The PDK used here is ASAP7 with modified .lib files: the timing, capacitance and power values were changed, while the .lef, .gds and wire RC files are unchanged. All results below are for the modified .lib, and differ from what the original PDK gives.

--- src/rtl/input_pingpong_buffer_if.sv ---
// Handshake bundle for input_pingpong_buffer.
// master: producer/consumer side; slave: the buffer itself.
interface input_pingpong_buffer_if #(
  parameter int DATA_WIDTH = 8,
  parameter int ADDR_WIDTH = 4,
  parameter int LANES      = 4
);
  localparam int W = LANES * DATA_WIDTH;

  logic                  wr_valid;
  logic [W-1:0]          wr_data;
  logic                  wr_last;
  logic                  wr_ready;
  logic                  wr_drop;
  logic                  rd_en;
  logic [ADDR_WIDTH-1:0] rd_addr;
  logic [W-1:0]          rd_data;
  logic                  rd_valid;
  logic                  rd_release;
  logic                  rd_ready;
  logic [ADDR_WIDTH:0]   rd_count;

  modport master (
    output wr_valid, wr_data, wr_last, rd_en, rd_addr, rd_release,
    input  wr_ready, wr_drop, rd_data, rd_valid, rd_ready, rd_count
  );

  modport slave (
    input  wr_valid, wr_data, wr_last, rd_en, rd_addr, rd_release,
    output wr_ready, wr_drop, rd_data, rd_valid, rd_ready, rd_count
  );
endinterface

--- src/rtl/input_pingpong_buffer.sv ---
// Double-banked (ping-pong) input staging buffer.
// A producer streams words into the write bank while the consumer randomly
// reads the other bank; ownership moves via commit (wr_last / auto) and release.
// Optional feature: define INBUF_ZERO_PAD_EN to return zeros for reads at or
// beyond the committed word count of the read bank.
module input_pingpong_buffer #(
  parameter int DATA_WIDTH = 8,
  parameter int ADDR_WIDTH = 4,
  parameter int LANES      = 4
) (
  input logic                  clk,
  input logic                  rst,
  input_pingpong_buffer_if.slave bus
);
  localparam int W     = LANES * DATA_WIDTH;
  localparam int DEPTH = 1 << ADDR_WIDTH;

  typedef enum logic [1:0] {
    ST_EMPTY,
    ST_FILL,
    ST_FULL
  } bank_state_t;

  bank_state_t           r_state [2];
  logic [ADDR_WIDTH:0]   r_cnt   [2];
  logic                  r_wb;
  logic                  r_rb;
  logic [ADDR_WIDTH-1:0] r_wptr;
  logic [W-1:0]          r_rd_data;
  logic                  r_rd_valid;
  logic                  r_wr_drop;

  // Both banks live in one array; the bank pointer is the address MSB.
  logic [W-1:0]          r_mem [2*DEPTH];

  logic                  w_wr_ready;
  logic                  w_rd_ready;
  logic [ADDR_WIDTH:0]   w_rd_count;
  logic                  w_wr_acc;
  logic                  w_commit;
  logic                  w_rd_acc;
  logic                  w_release;
  logic                  w_pad;

  // Handshake qualifiers, derived only from registered bank state
  always_comb begin
    w_wr_ready = (r_state[r_wb] != ST_FULL);
    w_rd_ready = (r_state[r_rb] == ST_FULL);
    w_rd_count = w_rd_ready ? r_cnt[r_rb] : '0;
    w_wr_acc   = bus.wr_valid & w_wr_ready;
    w_commit   = w_wr_acc & (bus.wr_last | (&r_wptr));
    w_rd_acc   = bus.rd_en & w_rd_ready;
    w_release  = bus.rd_release & w_rd_ready;
`ifdef INBUF_ZERO_PAD_EN
    w_pad      = ({1'b0, bus.rd_addr} >= w_rd_count);
`else
    w_pad      = 1'b0;
`endif
  end

  assign bus.wr_ready = w_wr_ready;
  assign bus.rd_ready = w_rd_ready;
  assign bus.rd_count = w_rd_count;
  assign bus.rd_data  = r_rd_data;
  assign bus.rd_valid = r_rd_valid;
  assign bus.wr_drop  = r_wr_drop;

  // Storage write port; contents are intentionally not reset
  always_ff @(posedge clk) begin
    if (w_wr_acc && !rst) begin
      r_mem[{r_wb, r_wptr}] <= bus.wr_data;
    end
  end

  // Bank ownership FSM, write pointer, read port and sticky drop flag.
  // Commit and release never qualify on the same bank (FULL vs not FULL),
  // so their per-bank updates cannot collide.
  always_ff @(posedge clk) begin
    if (rst) begin
      for (int unsigned b = 0; b < 2; b++) begin
        r_state[b] <= ST_EMPTY;
        r_cnt[b]   <= '0;
      end
      r_wb       <= 1'b0;
      r_rb       <= 1'b0;
      r_wptr     <= '0;
      r_rd_data  <= '0;
      r_rd_valid <= 1'b0;
      r_wr_drop  <= 1'b0;
    end else begin
      if (w_wr_acc) begin
        r_cnt[r_wb] <= {1'b0, r_wptr} + (ADDR_WIDTH+1)'(1);
        if (w_commit) begin
          r_state[r_wb] <= ST_FULL;
          r_wb          <= ~r_wb;
          r_wptr        <= '0;
        end else begin
          r_state[r_wb] <= ST_FILL;
          r_wptr        <= r_wptr + ADDR_WIDTH'(1);
        end
      end else if (bus.wr_valid) begin
        r_wr_drop <= 1'b1;
      end

      if (w_release) begin
        r_state[r_rb] <= ST_EMPTY;
        r_cnt[r_rb]   <= '0;
        r_rb          <= ~r_rb;
      end

      if (w_rd_acc) begin
        r_rd_valid <= 1'b1;
        r_rd_data  <= w_pad ? '0 : r_mem[{r_rb, bus.rd_addr}];
      end else begin
        r_rd_valid <= 1'b0;
      end
    end
  end
endmodule

--- src/flat_wrapper.sv ---
// flat-port wrapper written by rule: the top's interface ports become plain ports
module input_pingpong_buffer_flat 
#(
  parameter int DATA_WIDTH = 8,
  parameter int ADDR_WIDTH = 4,
  parameter int LANES      = 4
)
  (clk, rst, bus_wr_valid, bus_wr_data, bus_wr_last, bus_rd_en, bus_rd_addr, bus_rd_release, bus_wr_ready, bus_wr_drop, bus_rd_data, bus_rd_valid, bus_rd_ready, bus_rd_count);
  input_pingpong_buffer_if #(.DATA_WIDTH(DATA_WIDTH), .ADDR_WIDTH(ADDR_WIDTH), .LANES(LANES)) bus_i ();
  input logic clk;
  input logic rst;
  input wire logic [$bits(bus_i.wr_valid)-1:0] bus_wr_valid;
  input wire logic [$bits(bus_i.wr_data)-1:0] bus_wr_data;
  input wire logic [$bits(bus_i.wr_last)-1:0] bus_wr_last;
  input wire logic [$bits(bus_i.rd_en)-1:0] bus_rd_en;
  input wire logic [$bits(bus_i.rd_addr)-1:0] bus_rd_addr;
  input wire logic [$bits(bus_i.rd_release)-1:0] bus_rd_release;
  output wire logic [$bits(bus_i.wr_ready)-1:0] bus_wr_ready;
  output wire logic [$bits(bus_i.wr_drop)-1:0] bus_wr_drop;
  output wire logic [$bits(bus_i.rd_data)-1:0] bus_rd_data;
  output wire logic [$bits(bus_i.rd_valid)-1:0] bus_rd_valid;
  output wire logic [$bits(bus_i.rd_ready)-1:0] bus_rd_ready;
  output wire logic [$bits(bus_i.rd_count)-1:0] bus_rd_count;
  assign bus_i.wr_valid = bus_wr_valid;
  assign bus_i.wr_data = bus_wr_data;
  assign bus_i.wr_last = bus_wr_last;
  assign bus_i.rd_en = bus_rd_en;
  assign bus_i.rd_addr = bus_rd_addr;
  assign bus_i.rd_release = bus_rd_release;
  assign bus_wr_ready = bus_i.wr_ready;
  assign bus_wr_drop = bus_i.wr_drop;
  assign bus_rd_data = bus_i.rd_data;
  assign bus_rd_valid = bus_i.rd_valid;
  assign bus_rd_ready = bus_i.rd_ready;
  assign bus_rd_count = bus_i.rd_count;
  input_pingpong_buffer #(.DATA_WIDTH(DATA_WIDTH), .ADDR_WIDTH(ADDR_WIDTH), .LANES(LANES)) u_core (.clk(clk), .rst(rst), .bus(bus_i));
endmodule
--- config.mk ---
export PLATFORM = asap7
export DESIGN_NAME = input_pingpong_buffer_flat
export DESIGN_NICKNAME = d
export VERILOG_FILES = /design/src/rtl/input_pingpong_buffer_if.sv /design/src/rtl/input_pingpong_buffer.sv /design/src/flat_wrapper.sv
export SDC_FILE = /design/constraint.sdc
export NUM_CORES = 1
export LEC_CHECK = 0
export BC_NLDM_LIB_FILES = /design/modified/asap7sc7p5t_AO_RVT_FF_nldm_211120.lib /design/modified/asap7sc7p5t_INVBUF_RVT_FF_nldm_220122.lib /design/modified/asap7sc7p5t_OA_RVT_FF_nldm_211120.lib /design/modified/asap7sc7p5t_SIMPLE_RVT_FF_nldm_211120.lib /design/modified/asap7sc7p5t_SEQ_RVT_FF_nldm_220123.lib
export BUFFER_PORTS_ARGS = -buffer_cell BUFx2_ASAP7_75t_R
export CORE_ASPECT_RATIO = 2
export CORE_MARGIN = 0.75
export CORE_UTILIZATION = 54
export CORNER = BC
export DETAILED_ROUTE_END_ITERATION = 12
export GPL_TIMING_DRIVEN = 0
export PLACE_DENSITY = 0.75
export REMOVE_ABC_BUFFERS = 1
export SYNTH_ARGS = -nofsm -noshare
export SYNTH_HDL_FRONTEND = slang
export SYNTH_SLANG_ARGS = --single-unit
--- constraint.sdc ---
# times in ps, capacitances in fF
create_clock -name clk -period 260 [get_ports clk]
set_input_delay 13 -clock clk [delete_from_list [all_inputs] [get_ports clk]]
set_output_delay 13 -clock clk [all_outputs]
set_load 5 [all_outputs]
--- asap7_excerpts/config.mk ---
# Some lines of asap7/config.mk
# A value set with ?= is a default, which the design's own settings replace.
export DONT_USE_CELLS          = *x1p*_ASAP7* *xp*_ASAP7*
export DONT_USE_CELLS          += SDF* ICG*
export MIN_ROUTING_LAYER       ?= M2
export MIN_CLK_ROUTING_LAYER   ?= M4
export MAX_ROUTING_LAYER       ?= M7
--- asap7_excerpts/tech.lef ---
# Some lines of asap7/lef/asap7_tech_1x_201209.lef
LAYER M2
  TYPE ROUTING ;
  DIRECTION HORIZONTAL ;
  WIDTH 0.018 ;
  PITCH 0.045 0.036 ;
END M2
LAYER M3
  TYPE ROUTING ;
  DIRECTION VERTICAL ;
  PITCH 0.036 ;
  WIDTH 0.018 ;
END M3
LAYER M4
  TYPE ROUTING ;
  DIRECTION HORIZONTAL ;
  PITCH 0.048 ;
  WIDTH 0.024 ;
END M4
LAYER M5
  TYPE ROUTING ;
  DIRECTION VERTICAL ;
  PITCH 0.048 ;
  WIDTH 0.024 ;
END M5
LAYER M6
  TYPE ROUTING ;
  DIRECTION HORIZONTAL ;
  PITCH 0.064 ;
  WIDTH 0.032 ;
END M6
LAYER M7
  TYPE ROUTING ;
  DIRECTION VERTICAL ;
  PITCH 0.064 ;
  WIDTH 0.032 ;
  TYPE ROUTING ;
  DIRECTION VERTICAL ;
END M7
# Some lines of asap7/lef/asap7sc7p5t_28_R_1x_220121a.lef
SITE asap7sc7p5t
  CLASS CORE ;
  SIZE 0.054 BY 0.270 ;
END asap7sc7p5t
--- asap7_excerpts/setRC.tcl ---
# Some lines of asap7/setRC.tcl
# kohm/um and fF/um, for estimates until the routed wires are extracted.
set_layer_rc -layer M2 -resistance 4.62311E-02 -capacitance 1.84542E-01
set_layer_rc -layer M3 -resistance 3.63251E-02 -capacitance 1.53955E-01
set_layer_rc -layer M4 -resistance 2.03083E-02 -capacitance 1.89434E-01
set_layer_rc -layer M5 -resistance 1.93005E-02 -capacitance 1.71593E-01
set_layer_rc -layer M6 -resistance 1.18619E-02 -capacitance 1.76146E-01
set_layer_rc -layer M7 -resistance 1.25311E-02 -capacitance 1.47030E-01
set_wire_rc -signal -resistance 3.23151E-02 -capacitance 1.73323E-01
set_wire_rc -clock -resistance 5.13971E-02 -capacitance 1.44549E-01
--- asap7_excerpts/modified/cells.lib ---
/* modified .lib (not the original values) */
/* Excerpt of the modified library that the flow read. It holds, for a selection of cell families,
   the type with the most total area after synthesis of the first run. Some cells of the worst setup
   path after layout of the first run are included. Some of that path's arcs have their delay table,
   with only the index points near the path's slews and loads. Of an arc's conditions, only those
   that set its delay on the path are kept. Further tables are examples, with their first few index
   points only. Units and nominal conditions, the same in each file, are given once. Other cells,
   attributes and tables are omitted. */
/* /design/modified/asap7sc7p5t_AO_RVT_FF_nldm_211120.lib (modified) */
library (asap7sc7p5t_AO_RVT_FF_nldm_211120) {
  delay_model : table_lookup;
  capacitive_load_unit (1,ff);
  leakage_power_unit : "1pW";
  time_unit : "1ps";
  voltage_unit : "1V";
  nom_voltage : 0.77;
  lu_table_template (delay_template_7x7_x1) {
    variable_1 : input_net_transition;
    variable_2 : total_output_net_capacitance;
  }
  cell (AO21x1_ASAP7_75t_R) {
    area : 0.08748;
    leakage_power () {
      value : 44.2882;
    }
    pin (Y) {
      direction : output;
      function : "(A1 * A2) + (B)";
      timing () {
        related_pin : "A1";
        timing_sense : positive_unate;
        timing_type : combinational;
        cell_rise (delay_template_7x7_x1) {
          index_1 ("5, 10, 20");
          index_2 ("0.72, 1.44");
          values ( \
            "10.2136, 12.0977", \
            "10.9408, 12.8281", \
            "12.1449, 14.0667" \
          );
        }
      }
    }
    pin (A1) {
      direction : input;
      capacitance : 0.731609;
    }
    pin (A2) {
      direction : input;
      capacitance : 0.748324;
    }
    pin (B) {
      direction : input;
      capacitance : 0.748666;
    }
  }
}
/* /design/modified/asap7sc7p5t_INVBUF_RVT_FF_nldm_220122.lib (modified) */
library (asap7sc7p5t_INVBUF_RVT_FF_nldm_211120) {
  lu_table_template (delay_template_7x7_x1) {
    variable_1 : input_net_transition;
    variable_2 : total_output_net_capacitance;
  }
  cell (BUFx16f_ASAP7_75t_R) {
    area : 0.32076;
    pin (Y) {
      direction : output;
      function : "A";
      timing () {
        related_pin : "A";
        timing_sense : positive_unate;
        timing_type : combinational;
        cell_fall (delay_template_7x7_x1) {
          index_1 ("10, 20");
          index_2 ("23.04, 46.08, 92.16");
          values ( \
            "16.1439, 19.8081, 26.5304", \
            "18.7734, 22.4417, 29.1617" \
          );
        }
      }
    }
    pin (A) {
      direction : input;
      capacitance : 2.51958;
    }
  }
  cell (BUFx2_ASAP7_75t_R) {
    area : 0.0729;
    leakage_power () {
      value : 49.5778;
    }
    pin (Y) {
      direction : output;
      function : "A";
    }
    pin (A) {
      direction : input;
      capacitance : 0.559731;
    }
  }
  cell (INVx1_ASAP7_75t_R) {
    area : 0.04374;
    leakage_power () {
      value : 27.7238;
    }
    pin (Y) {
      direction : output;
      function : "!A";
      timing () {
        related_pin : "A";
        timing_sense : negative_unate;
        timing_type : combinational;
        cell_fall (delay_template_7x7_x1) {
          index_1 ("20, 40");
          index_2 ("0.72, 1.44");
          values ( \
            "7.06933, 9.65219", \
            "8.88347, 12.3659" \
          );
        }
      }
    }
    pin (A) {
      direction : input;
      capacitance : 0.738413;
    }
  }
}
/* /design/modified/asap7sc7p5t_OA_RVT_FF_nldm_211120.lib (modified) */
library (asap7sc7p5t_OA_RVT_FF_nldm_211120) {
  lu_table_template (delay_template_7x7_x1) {
    variable_1 : input_net_transition;
    variable_2 : total_output_net_capacitance;
  }
  power_lut_template (power_template_7x7_x1) {
    variable_1 : input_transition_time;
    variable_2 : total_output_net_capacitance;
  }
  cell (OA21x2_ASAP7_75t_R) {
    area : 0.10206;
    leakage_power () {
      value : 74.5876;
    }
    pin (Y) {
      direction : output;
      function : "(A1 * B) + (A2 * B)";
      timing () {
        related_pin : "B";
        timing_sense : positive_unate;
        timing_type : combinational;
        when : "(A1 * !A2)";
        cell_rise (delay_template_7x7_x1) {
          index_1 ("5, 10, 20, 40");
          index_2 ("1.44, 2.88");
          values ( \
            "14.2741, 16.5189", \
            "15.0821, 17.3254", \
            "16.6598, 18.9", \
            "19.1074, 21.4061" \
          );
        }
      }
      internal_power () {
        related_pin : "B";
        when : "(!A1 * A2)";
        rise_power (power_template_7x7_x1) {
          index_1 ("5, 10");
          index_2 ("1.44, 2.88, 5.76");
          values ( \
            "0.192357, 0.201259, 0.211179", \
            "0.18713, 0.195441, 0.205888" \
          );
        }
      }
    }
    pin (A1) {
      direction : input;
      capacitance : 0.890434;
    }
    pin (A2) {
      direction : input;
      capacitance : 0.933826;
    }
    pin (B) {
      direction : input;
      capacitance : 0.916302;
    }
  }
}
/* /design/modified/asap7sc7p5t_SIMPLE_RVT_FF_nldm_211120.lib (modified) */
library (asap7sc7p5t_SIMPLE_RVT_FF_nldm_250407) {
  lu_table_template (delay_template_7x7) {
    variable_1 : input_net_transition;
    variable_2 : total_output_net_capacitance;
  }
  power_lut_template (power_template_7x7) {
    variable_1 : input_transition_time;
    variable_2 : total_output_net_capacitance;
  }
  cell (AND3x2_ASAP7_75t_R) {
    area : 0.10206;
    pin (Y) {
      direction : output;
      function : "(A * B * C)";
      timing () {
        related_pin : "A";
        timing_sense : positive_unate;
        timing_type : combinational;
        cell_fall (delay_template_7x7) {
          index_1 ("10, 20");
          index_2 ("2.88, 5.76, 11.52");
          values ( \
            "18.0055, 22.2021, 30.0267", \
            "21.3886, 25.6109, 33.4525" \
          );
        }
      }
    }
    pin (A) {
      direction : input;
      capacitance : 0.863446;
    }
    pin (B) {
      direction : input;
      capacitance : 0.808282;
    }
    pin (C) {
      direction : input;
      capacitance : 0.852084;
    }
  }
  cell (AND4x1_ASAP7_75t_R) {
    area : 0.10206;
    cell_leakage_power : 43.2028;
    leakage_power () {
      value : 43.2028;
    }
    pin (Y) {
      direction : output;
      function : "(A * B * C * D)";
    }
    pin (A) {
      direction : input;
      capacitance : 0.868019;
    }
    pin (B) {
      direction : input;
      capacitance : 0.810294;
    }
    pin (C) {
      direction : input;
      capacitance : 0.807987;
    }
    pin (D) {
      direction : input;
      capacitance : 0.831674;
    }
  }
  cell (NAND2x1_ASAP7_75t_R) {
    area : 0.08748;
    cell_leakage_power : 42.3532;
    leakage_power () {
      value : 42.3532;
    }
    pin (Y) {
      direction : output;
      function : "(!A) + (!B)";
      timing () {
        related_pin : "B";
        timing_sense : negative_unate;
        timing_type : combinational;
        cell_rise (delay_template_7x7) {
          index_1 ("80, 160, 320");
          index_2 ("0.72, 1.44, 2.88");
          values ( \
            "13.6872, 17.3019, 23.0131", \
            "19.3895, 24.0401, 31.6461", \
            "28.6138, 34.7689, 44.6463" \
          );
        }
      }
      internal_power () {
        related_pin : "B";
        rise_power (power_template_7x7) {
          index_1 ("5, 10, 20");
          index_2 ("0.72, 1.44");
          values ( \
            "0.256402, 0.28033", \
            "0.233854, 0.254614", \
            "0.225882, 0.238302" \
          );
        }
      }
    }
    pin (A) {
      direction : input;
      capacitance : 1.39188;
    }
    pin (B) {
      direction : input;
      capacitance : 1.39391;
    }
  }
  cell (NOR2x1_ASAP7_75t_R) {
    area : 0.08748;
    cell_leakage_power : 35.3221;
    leakage_power () {
      value : 35.3221;
    }
    pin (Y) {
      direction : output;
      function : "(!A * !B)";
      timing () {
        related_pin : "A";
        timing_sense : negative_unate;
        timing_type : combinational;
        cell_rise (delay_template_7x7) {
          index_1 ("5, 10");
          index_2 ("0.72, 1.44, 2.88");
          values ( \
            "5.90341, 7.54702, 10.7617", \
            "6.96379, 8.65986, 11.8906" \
          );
        }
      }
    }
    pin (A) {
      direction : input;
      capacitance : 1.52522;
    }
    pin (B) {
      direction : input;
      capacitance : 1.54587;
    }
  }
  cell (OR4x1_ASAP7_75t_R) {
    area : 0.10206;
    cell_leakage_power : 59.4124;
    leakage_power () {
      value : 59.4124;
    }
    pin (Y) {
      direction : output;
      function : "(A) + (B) + (C) + (D)";
    }
    pin (A) {
      direction : input;
      capacitance : 0.952549;
    }
    pin (B) {
      direction : input;
      capacitance : 0.889785;
    }
    pin (C) {
      direction : input;
      capacitance : 0.887884;
    }
    pin (D) {
      direction : input;
      capacitance : 0.914142;
    }
  }
  cell (OR5x2_ASAP7_75t_R) {
    area : 0.13122;
    pin (Y) {
      direction : output;
      function : "(A) + (B) + (C) + (D) + (E)";
      timing () {
        related_pin : "E";
        timing_sense : positive_unate;
        timing_type : combinational;
        cell_fall (delay_template_7x7) {
          index_1 ("10, 20");
          index_2 ("1.44, 2.88");
          values ( \
            "40.4216, 44.0761", \
            "41.8901, 45.5427" \
          );
        }
      }
    }
    pin (A) {
      direction : input;
      capacitance : 0.822531;
    }
    pin (B) {
      direction : input;
      capacitance : 0.757687;
    }
    pin (C) {
      direction : input;
      capacitance : 0.754803;
    }
    pin (D) {
      direction : input;
      capacitance : 0.754623;
    }
    pin (E) {
      direction : input;
      capacitance : 0.815484;
    }
  }
  cell (XNOR2x2_ASAP7_75t_R) {
    area : 0.16038;
    cell_leakage_power : 81.8135;
    leakage_power () {
      value : 81.8135;
    }
    pin (Y) {
      direction : output;
      function : "(A * B) + (!A * !B)";
      timing () {
        related_pin : "A";
        timing_sense : non_unate;
        timing_type : combinational;
        cell_rise (delay_template_7x7) {
          index_1 ("5, 10, 20");
          index_2 ("1.44, 2.88");
          values ( \
            "28.8221, 31.9738", \
            "30.4281, 33.5873", \
            "33.2389, 36.3941" \
          );
        }
      }
    }
    pin (A) {
      direction : input;
      capacitance : 1.37444;
    }
    pin (B) {
      direction : input;
      capacitance : 1.28821;
    }
  }
}
/* /design/modified/asap7sc7p5t_SEQ_RVT_FF_nldm_220123.lib (modified) */
library (asap7sc7p5t_SEQ_RVT_FF_nldm_220123) {
  lu_table_template (delay_template_7x7) {
    variable_1 : input_net_transition;
    variable_2 : total_output_net_capacitance;
  }
  power_lut_template (passive_power_template_7x1) {
    variable_1 : input_transition_time;
  }
  cell (DFFHQNx1_ASAP7_75t_R) {
    area : 0.2916;
    leakage_power () {
      value : 105.489;
    }
    pin (QN) {
      direction : output;
      function : "IQN";
      timing () {
        related_pin : "CLK";
        timing_sense : non_unate;
        timing_type : rising_edge;
        cell_rise (delay_template_7x7) {
          index_1 ("5, 10, 20, 40");
          index_2 ("2.88, 5.76, 11.52");
          values ( \
            "33.601, 40.8031, 53.4102", \
            "34.817, 42.0353, 54.6528", \
            "36.8699, 44.0732, 56.6792", \
            "39.8008, 47.0032, 59.6091" \
          );
        }
      }
    }
    pin (CLK) {
      direction : input;
      capacitance : 0.50635;
      internal_power () {
        when : "(!D * !QN)";
        fall_power (passive_power_template_7x1) {
          index_1 ("5, 10");
          values ( \
            "0.423364, 0.419947" \
          );
        }
      }
    }
    pin (D) {
      direction : input;
      capacitance : 0.602709;
    }
    ff (IQN,IQNN) {
      clocked_on : "CLK";
      next_state : "!D";
    }
  }
}
Results with the modified .lib:
# ---- Word-level counts from Yosys, hierarchy flattened
# Memories as Yosys holds them, arrays and structs flattened. A register that Yosys moved wholly into a read port is not among the register bits.
# Cells that the tools add are included.
dict set report word_totals {
  reg_bits 8
  mem_bits_rw 1038
  inputBits 42
  word_cells 70
  n_memories 3
}
dict set report classes {
  addsub 2
  eq_ne 2
  n_mux 40
  bitwise 9
  n_reduce_logical 9
}
# memory words width read_ports rd_clocked_by_memory_dff wr line
set mem_list {}
lappend mem_list {u_core.r_mem 32 32 1 1 1 input_pingpong_buffer.sv:34} ;# logic [W-1:0] r_mem [2*DEPTH];
lappend mem_list {u_core.r_cnt 2 5 1 1 2 input_pingpong_buffer.sv:25} ;# logic [ADDR_WIDTH:0] r_cnt [2];
lappend mem_list {u_core.r_state 2 2 2 2 2 input_pingpong_buffer.sv:24} ;# bank_state_t r_state [2];
# cell n
set ops {}
lappend ops {{1-bit 2-to-1 mux} 33}
lappend ops {{5-bit 2-to-1 mux} 3}
lappend ops {{5-bit OR reduction} 2}
lappend ops {{2-bit 2-to-1 mux} 3}
lappend ops {{4-bit by 1-bit adder with 5-bit output (second input constant)} 1}
lappend ops {{4-bit by 1-bit adder with 4-bit output (second input constant)} 1}
lappend ops {{1-bit AND} 4}
lappend ops {{4-bit 2-to-1 mux} 1}
lappend ops {{2-bit AND reduction} 2}
lappend ops {{4-bit AND reduction} 1}
lappend ops {{2-bit OR reduction} 2}
lappend ops {{1-bit inverter} 3}
lappend ops {{2-bit equality test (second input constant)} 1}
lappend ops {{2-bit inequality test (second input constant)} 1}
lappend ops {{1-bit OR} 2}
lappend ops {{1-bit logical AND} 1}
lappend ops {{1-bit logical NOT} 1}

# ---- Longest topological paths before layout
# Gate-level depths: netlist of the first run.
dict set report depth {
  depth_word 10
  depth_mapped 9
  mapped_depth_nobuf 6
}

# ---- Worst setup path after synthesis of the first run
# Ideal clock, no wire load.
dict set report synth_timing {
  path_kind {flip-flop to flip-flop}
  startpoint {memory u_core.r_state[1][1] (netlist name)}
  endpoint {memory u_core.r_mem[29][10] (netlist name)}
  setup_ps 11.8
  arrival_time_ps 192.4
  t_required_ps 248.2
  slack_ps 55.8
  path_stages_with_launch 10
  path_cell_list {DFFHQNx1 -> INVx1 -> AND3x2 -> OR3x1 -> BUFx3 -> OR5x1 -> BUFx3 -> BUFx6f -> NAND2x1 -> OA21x2}
}
# element line
set synth_rtl {}
lappend synth_rtl {{start, declared} input_pingpong_buffer.sv:24}
lappend synth_rtl {{end, declared} input_pingpong_buffer.sv:34}

# ---- Cells and area after synthesis of the first run, for the excerpt's cell types
# cell n total_area_um2
set synth_cells_by_type {}
lappend synth_cells_by_type {DFFHQNx1 1080 314.928}
lappend synth_cells_by_type {NAND2x1 1398 122.297}
lappend synth_cells_by_type {OA21x2 586 59.807}
lappend synth_cells_by_type {AO21x1 449 39.279}
lappend synth_cells_by_type {NOR2x1 424 37.092}
lappend synth_cells_by_type {BUFx2 390 28.431}
lappend synth_cells_by_type {INVx1 310 13.559}
lappend synth_cells_by_type {OR4x1 131 13.370}
lappend synth_cells_by_type {AND4x1 35 3.572}
lappend synth_cells_by_type {XNOR2x2 2 0.321}
lappend synth_cells_by_type {AND3x2 2 0.204}
lappend synth_cells_by_type {{types not in the excerpt (20)} 723 85.643}
lappend synth_cells_by_type {{all cells} 5530 718.502}

# ---- Cell delays on the worst setup path of the routed design of the first run
# Extracted parasitics: loads include the wires, and delays are computed at the effective capacitance, not at the whole load.
dict set report layout_launch {
  path_kind {flip-flop to flip-flop}
  launch_clk_at_ps 59.9
}
# cell arc edge_in_out input_wire_delay_ps input_transition_ps load_fF arc_delay_ps t_out_ps
set layout_path_arcs {}
lappend layout_path_arcs {DFFHQNx1 {CLK -> QN} {rise -> rise} 0.0 13.3 3.99 38.1 98.0}
lappend layout_path_arcs {INVx1 {A -> Y} {rise -> fall} 0.4 26.2 1.24 9.6 107.9}
lappend layout_path_arcs {AND3x2 {A -> Y} {fall -> fall} 0.2 11.8 4.41 20.6 128.7}
lappend layout_path_arcs {OR5x2 {E -> Y} {fall -> fall} 0.6 16.7 1.55 41.6 170.9}
lappend layout_path_arcs {BUFx6f {A -> Y} {fall -> fall} 0.2 14.2 16.73 14.8 185.8}
lappend layout_path_arcs {OR3x4 {B -> Y} {fall -> fall} 5.2 22.7 4.12 39.6 230.6}
lappend layout_path_arcs {BUFx16f {A -> Y} {fall -> fall} 0.7 17.1 33.46 15.2 246.4}
lappend layout_path_arcs {BUFx16f {A -> Y} {fall -> fall} 3.2 14.7 40.77 15.3 265.0}
lappend layout_path_arcs {NAND2x1 {B -> Y} {fall -> rise} 29.6 93.3 1.06 16.4 311.1}
lappend layout_path_arcs {OA21x2 {B -> Y} {rise -> rise} 0.1 18.2 0.72 15.2 326.4}
dict set report layout_capture {
  arrival_time_ps 326.4
  t_required_ps 309.5
  slack_ps -17.0
}

Results with the modified .lib:
==> results of run 1 <==
==> cell usage in the layout (no fill, tap or decap), types with 16 or more instances in the layout <==
cell type	n
OA211x2	294
AO21x1	449
NAND2x1	1384
BUFx24	53
NOR2x1	421
INVx1	305
DFFHQNx1	1074
AND4x1	35
AOI21x1	16
AO33x2	128
BUFx16f	127
BUFx12f	17
OAI21x1	35
BUFx3	83
OR4x1	130
OR3x1	20
BUFx2	206
OA21x2	586
==> flip-flops by register name, summed over array words and instances (netlist names), named ones only <==
| register | cells |
|---|---|
| u_core.bus.rd_valid | 1 |
| u_core.r_wb | 1 |
| u_core.r_state | 4 |
| u_core.r_cnt | 10 |
| u_core.bus.rd_data | 32 |
| u_core.r_rb | 1 |
| u_core.r_mem | 1024 |
| u_core.bus.wr_drop | 1 |
| u_core.r_wptr | 4 |
==> repair_timing <==
item,CTS,global route
gates cloned,34,18
endpoints found under the setup margin,765,234
hold endpoints to repair,1046,0
pin swaps,40,24
hold buffers,118,0
resized for setup,72,39
setup buffers,49,48
==> metal layers <==
metal  vias to the layer above  wire length (µm)  GRT usage, %
M3                        3573              9206         30.51
M2                       27640              5977         31.82
M1                       18270                 -             -
M5                           9               504         2.962
M4                         368              2074         2.128
M6                           5                 9             0
M7                           -                18      0.007548
==> power groups by stage <==
stage               combinational, mW  sequential (mW)  clock (mW)
finish                           2.12             4.53        4.59
global route                     2.19             4.55        4.74
CTS                              2.03             4.54        4.59
detailed placement               1.91             4.65           0
global placement                 2.03             4.64           0
floorplan                        1.48             4.62           0
==> kinds of logic after synthesis <==
| kind of cell | Yosys count | synth area share (%) |
|---|---|---|
| AO/OA/AOI/OAI | 1508 | 21.99 |
| flip-flops | 1080 | 43.83 |
| AND/OR/NAND/NOR | 2060 | 25.56 |
| XOR/XNOR | 2 | 0.04464 |
| buffers and inverters | 880 | 8.571 |
==> stage by stage <==
stage | total power [mW] | setup TNS (ps) | utilization, %
floorplan | 6.104 | -157079 | -
global placement | 6.678 | -445463 | 52.27
detailed placement | 6.558 | -39337 | 55.30
CTS | 11.16 | -3.353 | 58.81
global route | 11.49 | -324.9 | 59.55
finish | 11.24 | -582.0 | 59.55
==> worst min-delay path: cells and delay by family <==
family | cells | cell delay (ps)
compound gates | 1 | 22
buf+inv | 2 | 38
==> path summary, 6_finish.rpt <==
kind	end	cells past startpoint	from	slack [ps]
max	u_core.r_mem[9][10]	9	u_core.r_state[1][1]	-17
min	u_core.r_mem[12][24]	3	bus_wr_data[24]	4
max reg2reg	u_core.r_mem[9][10]	9	u_core.r_state[1][1]	-17
min reg2reg	u_core.r_mem[31][26]	1	u_core.r_mem[31][26]	31
==> area by class of cell <==
cell class | count | area [µm²]
Tap cell | 476 | 13.88
Timing Repair inverter | 2 | 0.2333
Timing Repair Buffer | 452 | 72.55
Clock inverter | 15 | 1.064
Sequential cell | 1080 | 315.0
Inverter | 315 | 14.33
Clock buffer | 68 | 23.08
Fill cell | 6256 | 534.4
Multi-Input combinational cell | 3579 | 346.8
==> impl_metrics.env, run 1 <==
export IMPL_status="finished with violations"
export IMPL_violations="setup timing"
export IMPL_cts_tree="done"
export IMPL_maxCapViolations=0
export IMPL_die_width_um=27.29
export IMPL_root_buffer="BUFx16f"
export IMPL_dp_hpwl_um=9772
export IMPL_cts_buffers_inserted=47
export IMPL_syn_inst=5530
export IMPL_cp_start_kind="register"
export IMPL_max_slew_margin_pct=17.95
export IMPL_p_int_mw=7.577
export IMPL_pwr_share_seq_pct=40.3
export IMPL_p_sw_mw=3.665
export IMPL_wl_per_cell_um=2.972
export IMPL_synth_seq_area_share_pct=43.83
export IMPL_syn_area_per_cell_um2=0.1299
export IMPL_clkPwrFrac_pct=40.8
export IMPL_synth_top_area_share_pct=43.83
export IMPL_row_count=190
export IMPL_postRouteAntennaNets=0
export IMPL_viasPerCell=8.329
export IMPL_ios=83
export IMPL_critical_path_arrival_ps=326
export IMPL_worst_setup_path_type="register to register"
export IMPL_required_ps=309
export IMPL_cp_common_cell="BUFx16f"
export IMPL_synthArstFlopShare_pct=0
export IMPL_initial_core_util_pct=54.37
export IMPL_first_iter_violations=1334
export IMPL_clk_latency_ps=61
export IMPL_hold_viol=0
export IMPL_yosysUniqueCellTypes=31
export IMPL_gp_congestion=0.5337
export IMPL_globalRouteOverflowTotal=0
export IMPL_vias=49870
export IMPL_final_cells=5987
export IMPL_synthTopCellsByArea="DFFHQNx1, NAND2x1, OA21x2"
export IMPL_dieArea_um2=1449
export IMPL_setup_viol=121
export IMPL_clock_sinks=1080
export IMPL_wl_um=17790
export IMPL_drive_gt1_share_pct=29.70
export IMPL_cp_max_fo=24
export IMPL_fin_nets=5519
export IMPL_vdd_drop_max_mv=10.40
export IMPL_crit_path_end_kind="register"
export IMPL_synth_commonest_cells="NAND2x1, DFFHQNx1, OA21x2"
export IMPL_synth_top_cell_by_area="DFFHQNx1"
export IMPL_grt_use_total_pct=13.95
export IMPL_critPathBufInv=4
export IMPL_finalWorstSetupSlack_ps=-16.96
export IMPL_synth_most_common_cell="NAND2x1"
export IMPL_area_growth_syn_to_layout_pct=9.525
export IMPL_syn_area_um2=718.5
export IMPL_cts_clk_slew_worst_paths_ps=24
export IMPL_port_buffers=82
export IMPL_hold_path_class="input pin to register"
export IMPL_drc_errors=0
export IMPL_grt_first_pass_wirelength_um=25200
export IMPL_core_area_um2=1321
export IMPL_powerDensity_nw_per_um2=14290
export IMPL_drv_slew=0
export IMPL_synth_ff_type="DFFHQNx1"
export IMPL_combPwrFrac_pct=18.9
export IMPL_grt_pass1_vias=43500
export IMPL_cp_cell_sequence="INVx1, AND3x2, OR5x2, BUFx6f, OR3x4, BUFx16f, BUFx16f, NAND2x1, OA21x2"
export IMPL_die_y_um=53.09
export IMPL_leakage_nw=365.6
export IMPL_fmaxAchievable_mhz=3611
export IMPL_critPathMaxStageDelay_ps=42
export IMPL_worstMarginPinSlew_ps=262.6
export IMPL_grt_max_degree=93
export IMPL_place_ws_ps=-234.8
export IMPL_worst_hold_slack_ps=4.183
export IMPL_fin_crit_sh_pct=106.5
export IMPL_finClkSkew_ps=10.39
export IMPL_cts_htree_levels=2
export IMPL_p_sw_share_pct=32.60
export IMPL_postLayoutCellArea_um2=786.9
export IMPL_rsz0062_at_grt="yes"
export IMPL_dp_cells=5639
export IMPL_drtPass1Iterations=5
export IMPL_cp_top_family="simple AND/OR/NAND/NOR gates"
export IMPL_n_antenna_cell=0
export IMPL_ys_warnings_count=1
export IMPL_clock_path_buffers=3
export IMPL_fin_crit_ps=277.0
export IMPL_ys_ff_latch=1080
export IMPL_cpMaxStageDelayCell="OR5x2"
export IMPL_post_dp_cell_area_um2=730.7
No activity file was read; power rests on OpenSTA's default activity.
==> run 2, diff against run 1 <==
- CORE_MARGIN: 0.75 -> 3
Results with the modified .lib:
==> impl_metrics.env, run 2 (same netlist as run 1, synthesis figures left out) <==
export IMPL_cts_clk_slew_worst_paths_ps=12
export IMPL_crit_path_end_kind="register"
export IMPL_grt_pass1_vias=43060
export IMPL_worst_setup_path_type="input pin to register"
export IMPL_worstMarginPinSlew_ps=312.4
export IMPL_clk_latency_ps=62
export IMPL_leakage_nw=367.1
export IMPL_drc_errors=0
export IMPL_die_width_um=31.79
export IMPL_dp_cells=5639
export IMPL_clock_sinks=1080
export IMPL_fill_cells=6175
export IMPL_drv_slew=0
export IMPL_fmaxAchievable_mhz=3123
export IMPL_area_growth_syn_to_layout_pct=9.314
export IMPL_p_int_mw=7.546
export IMPL_setup_viol=174
export IMPL_maxCapViolations=0
export IMPL_required_ps=312
export IMPL_grt_first_pass_wirelength_um=25260
export IMPL_hold_viol=0
export IMPL_reg2reg_to="u_core.r_mem[7][23]"
export IMPL_globalRouteOverflowTotal=0
export IMPL_critical_path_arrival_ps=372
export IMPL_ios=83
export IMPL_vias=49700
export IMPL_clock_path_buffers=3
export IMPL_row_count=190
export IMPL_holdCritStartpoint="bus_wr_data[0]"
export IMPL_ff2ff_path_depth=7
export IMPL_p_sw_mw=3.696
export IMPL_n_antenna_cell=0
export IMPL_initial_core_util_pct=54.37
export IMPL_cts_tree="done"
export IMPL_fin_crit_ps=320.2
export IMPL_finClkSkew_ps=8.982
export IMPL_powerDensity_nw_per_um2=14310
export IMPL_wl_um=18040
export IMPL_max_slew_margin_pct=2.381
export IMPL_dieArea_um2=1831
export IMPL_hold_path_depth=3
export IMPL_place_ws_ps=-173.4
export IMPL_r2r_setup_slack_ps=-23
export IMPL_rsz0062_at_grt="yes"
export IMPL_drive_gt1_share_pct=30.20
export IMPL_postRouteAntennaNets=0
export IMPL_root_buffer="BUFx16f"
export IMPL_clkPwrFrac_pct=41.1
export IMPL_cp_start_kind="input pin"
export IMPL_violations="setup timing"
export IMPL_status="finished with violations"
export IMPL_grt_use_total_pct=10.88
export IMPL_top_register="u_core.r_mem"
export IMPL_first_iter_violations=1075
export IMPL_final_common_cell="NAND2x1"
export IMPL_gp_congestion=0.5437
export IMPL_worstHoldEndpoint="u_core.r_mem[26][0]"
export IMPL_dp_hpwl_um=10120
export IMPL_cts_buffers_inserted=48
export IMPL_finalSetupTns_ps=-1616
export IMPL_p_sw_share_pct=32.88
export IMPL_viasPerCell=8.276
export IMPL_port_buffers=82
export IMPL_fin_crit_sh_pct=123.1
export IMPL_core_area_um2=1321
export IMPL_fin_nets=5533
export IMPL_drtPass1Iterations=6
export IMPL_combPwrFrac_pct=18.5
export IMPL_finalWorstSetupSlack_ps=-60.17
export IMPL_die_y_um=57.59
export IMPL_timing_rr_start="u_core.r_wptr[1]"
export IMPL_pwr_share_seq_pct=40.4
export IMPL_vdd_drop_max_mv=9.380
export IMPL_cts_htree_levels=2
export IMPL_final_cells=6005
export IMPL_largest_reg_flops=1024
export IMPL_layout_common_cells="NAND2x1, DFFHQNx1, OA21x2"
export IMPL_grt_max_degree=86
export IMPL_cp_max_fo=84
export IMPL_hold_path_class="input pin to register"
export IMPL_wl_per_cell_um=3.004
export IMPL_power_mw=11.24
[run 2: changes by cell type in the layout (fill, tap and decap cells not counted), sizes merged]
cell     delta
INV         -2
AND3        -1
CKINVDC     +3
OR3         -2
AND5        +1
OR5         +1
NOR2        -1
BUF        +19
[run 2: worst max-delay path by stage]
stage	startpoint	endpoint	slack [ps]
3_3_place_gp	bus_rd_addr[0]	u_core.bus.rd_data[4]	-4947
6_report	bus_rd_addr[0]	u_core.bus.rd_data[23]	-60
2_1_floorplan	bus_rd_addr[0]	u_core.bus.rd_data[5]	-375
4_1_cts	u_core.r_state[0][1]	u_core.r_mem[13][11]	-5
5_1_grt	register	u_core.r_mem[26][25]	-22
3_5_place_dp	bus_rd_addr[0]	u_core.bus.rd_data[22]	-173
[run 2: what timing repair did]
item                                   4_1_cts  5_1_grt
setup buffers                               56       75
pin swaps                                   25       45
gates cloned                                22       17
setup endpoints to repair                  823      227
hold buffers                               117        0
gates resized for setup                     44       50
endpoints found under the hold margin     1040        0
[run 2: worst max-delay path: stages]
cell	delay [ps]
BUFx24	15
BUFx6f	31
BUFx3	18
BUFx24	23
OA211x2	58
OR4x1	31
AND4x1	20
OA211x2	20
[run 2: cell type report]
type                    instances  area, µm²  area share, %
inverters                     315      14.10          1.795
flip-flops and latches       1080      315.0          40.11
multi-input cells            3577      347.4          44.23
well taps                     476      13.88          1.767
repair buffers                469      69.66          8.869
clock buffers                  70      23.04          2.933
clock inverters                18      2.333         0.2970
[run 2: power by group through the flow]
stage          Clock (mW)  Sequential (mW)  Combinational, mW
2_1_floorplan           0             4.62               1.48
5_1_grt              4.78             4.56               2.15
4_1_cts              4.62             4.54               2.02
6_report             4.62             4.54               2.08
3_5_place_dp            0             4.65               1.91
3_3_place_gp            0             4.64               2.05
[run 2: stage by stage]
| step | utilization [%] | hold WS [ps] | instance area [µm²] |
|---|---|---|---|
| floorplan | - | 10.35 | 670.8 |
| finish | 59.44 | 6.876 | 785.4 |
| global route | 59.44 | 3.222 | 785.4 |
| CTS | 58.71 | 0.2522 | 775.8 |
| detailed placement | 55.28 | 31.19 | 730.5 |
| global placement | 52.27 | 30.97 | 690.6 |
[run 2: per-layer routing]
| layer | up-vias | wire, µm | GRT usage, % |
|---|---|---|---|
| M6 | 7 | 8 | 0.02360 |
| M1 | 18300 | - | - |
| M3 | 3433 | 9283 | 23.60 |
| M5 | 11 | 657 | 3.005 |
| M4 | 401 | 2091 | 2.034 |
| M2 | 27550 | 5976 | 23.72 |
| M7 | - | 23 | 0.05655 |
==> run 3, diff against run 2 <==
- GPL_TIMING_DRIVEN: 0 -> 1
Results with the modified .lib:
==> impl_metrics.env, run 3 (same netlist as run 1, synthesis figures left out) <==
export IMPL_fill_cells=6706
export IMPL_die_y_um=57.59
export IMPL_ff2ff_path_depth=8
export IMPL_gp_congestion=0.5930
export IMPL_required_ps=312
export IMPL_hold_path_class="input pin to register"
export IMPL_rsz0062_at_grt="no"
export IMPL_viasPerCell=8.080
export IMPL_reg2reg_to="u_core.r_mem[16][27]"
export IMPL_n_antenna_cell=0
export IMPL_fin_crit_sh_pct=96.75
export IMPL_grt_use_total_pct=11.11
export IMPL_port_buffers=82
export IMPL_startpoint="u_core.r_state[0][0]"
export IMPL_fin_crit_ps=251.5
export IMPL_core_area_um2=1321
export IMPL_grt_pass1_vias=42990
export IMPL_crit_end="u_core.r_mem[16][27]"
export IMPL_grt_max_degree=45
export IMPL_hold_path_depth=3
export IMPL_wl_per_cell_um=2.927
export IMPL_maxCapViolations=0
export IMPL_cts_buffers_inserted=47
export IMPL_layout_common_cells="NAND2x1, DFFHQNx1, OA21x2"
export IMPL_root_buffer="BUFx16f"
export IMPL_clock_sinks=1080
export IMPL_cts_setup_buffers=0
export IMPL_initial_core_util_pct=54.37
export IMPL_drv_slew=0
export IMPL_die_width_um=31.79
export IMPL_drc_errors=0
export IMPL_clk_latency_ps=63
export IMPL_area_growth_syn_to_layout_pct=5.643
export IMPL_drtPass1Iterations=4
export IMPL_regArea_um2=314.9
export IMPL_max_slew_margin_pct=52.28
export IMPL_vias=48660
export IMPL_dp_cells=5844
export IMPL_leakage_nw=337.3
export IMPL_worst_hold_slack_ps=5.149
export IMPL_wl_um=17630
export IMPL_worst_setup_path_type="register to register"
export IMPL_vdd_drop_max_mv=9.539
export IMPL_postRouteAntennaNets=0
export IMPL_ios=83
export IMPL_setup_viol=0
export IMPL_finalSetupTns_ps=0
export IMPL_cp_start_kind="register"
export IMPL_drive_gt1_share_pct=29.64
export IMPL_top_register="u_core.r_mem"
export IMPL_power_mw=11.18
export IMPL_multi_input_area_um2=344.2
export IMPL_finalWorstSetupSlack_ps=8.454
export IMPL_final_cells=6023
export IMPL_fmaxAchievable_mhz=3975
export IMPL_globalRouteOverflowTotal=0
export IMPL_dieArea_um2=1831
export IMPL_final_common_cell="NAND2x1"
export IMPL_dp_hpwl_um=11930
export IMPL_m2Wirelength_um=5799
export IMPL_powerDensity_nw_per_um2=14730
export IMPL_route_m4_wl_um=1682
export IMPL_grt_first_pass_wirelength_um=25630
export IMPL_wl_m3_um=9778
export IMPL_status="finished, final reports clean"
export IMPL_row_count=190
export IMPL_r2r_setup_slack_ps=8
export IMPL_first_iter_violations=1269
export IMPL_cts_tree="done"
export IMPL_cts_resized=0
export IMPL_largest_reg_flops=1024
export IMPL_place_ws_ps=20.10
export IMPL_clock_path_buffers=3
export IMPL_worstMarginPinSlew_ps=152.7
export IMPL_finClkSkew_ps=7.976
export IMPL_hold_viol=0
export IMPL_ctsHoldBuffers=94
export IMPL_timing_rr_start="u_core.r_state[0][0]"
export IMPL_critical_path_arrival_ps=304
export IMPL_fin_nets=5553
export IMPL_cp_max_fo=18
export IMPL_cts_clk_slew_worst_paths_ps=13
export IMPL_crit_path_end_kind="register"
export IMPL_cts_htree_levels=2
## run 3: worst min path at each step
stage	from	to	slack [ps]
finish	bus_wr_data[3]	u_core.r_mem[22][3]	5
global route	bus_wr_data[3]	u_core.r_mem[22][3]	3
CTS	bus_wr_data[3]	u_core.r_mem[11][3]	0.006
detailed placement	u_core.r_mem[31][24]	u_core.r_mem[31][24]	31
global placement	u_core.r_mem[31][26]	u_core.r_mem[31][26]	31
floorplan	rst	u_core.r_wptr[1]	10
## run 3: power breakdown
part	internal, mW	total [mW]	switching, mW
Clock	2.51	4.65	2.15
Sequential	4.06	4.53	0.468
Combinational	0.923	2.00	1.07
## run 3: layout make-up
type,instances,share of cell area (%)
multi-input combinational,3570,45.35
clock buffer,64,3.045
sequential,1080,41.49
timing repair buffer,497,6.264
tap,476,1.829
clock inverter,21,0.1921
inverter,315,1.832
## run 3: through the flow
step	area, µm²	utilization (%)
3_5_place_dp	727.6	55.07
4_1_cts	759.0	57.44
2_1_floorplan	670.8	-
5_1_grt	759.0	57.44
3_3_place_gp	727.6	55.07
6_report	759.0	57.44
## run 3: critical path, stage by stage (launching register included)
cell and delay, ps:
DFFHQNx1 35, INVx1 13, OR3x2 19, AND3x4 39, BUFx6f 18, AND5x2 39, BUFx3 20, NOR2x1 14
AO21x1 15
## run 3: layer usage
metal	global-route usage (%)	part of all wire [%]	vias to the layer above
M7	0	0	-
M6	0	0	0
M2	23.23	33	27330
M1	-	-	18320
M4	1.697	9.5	221
M3	26.22	55	2797
M5	1.783	2.1	0
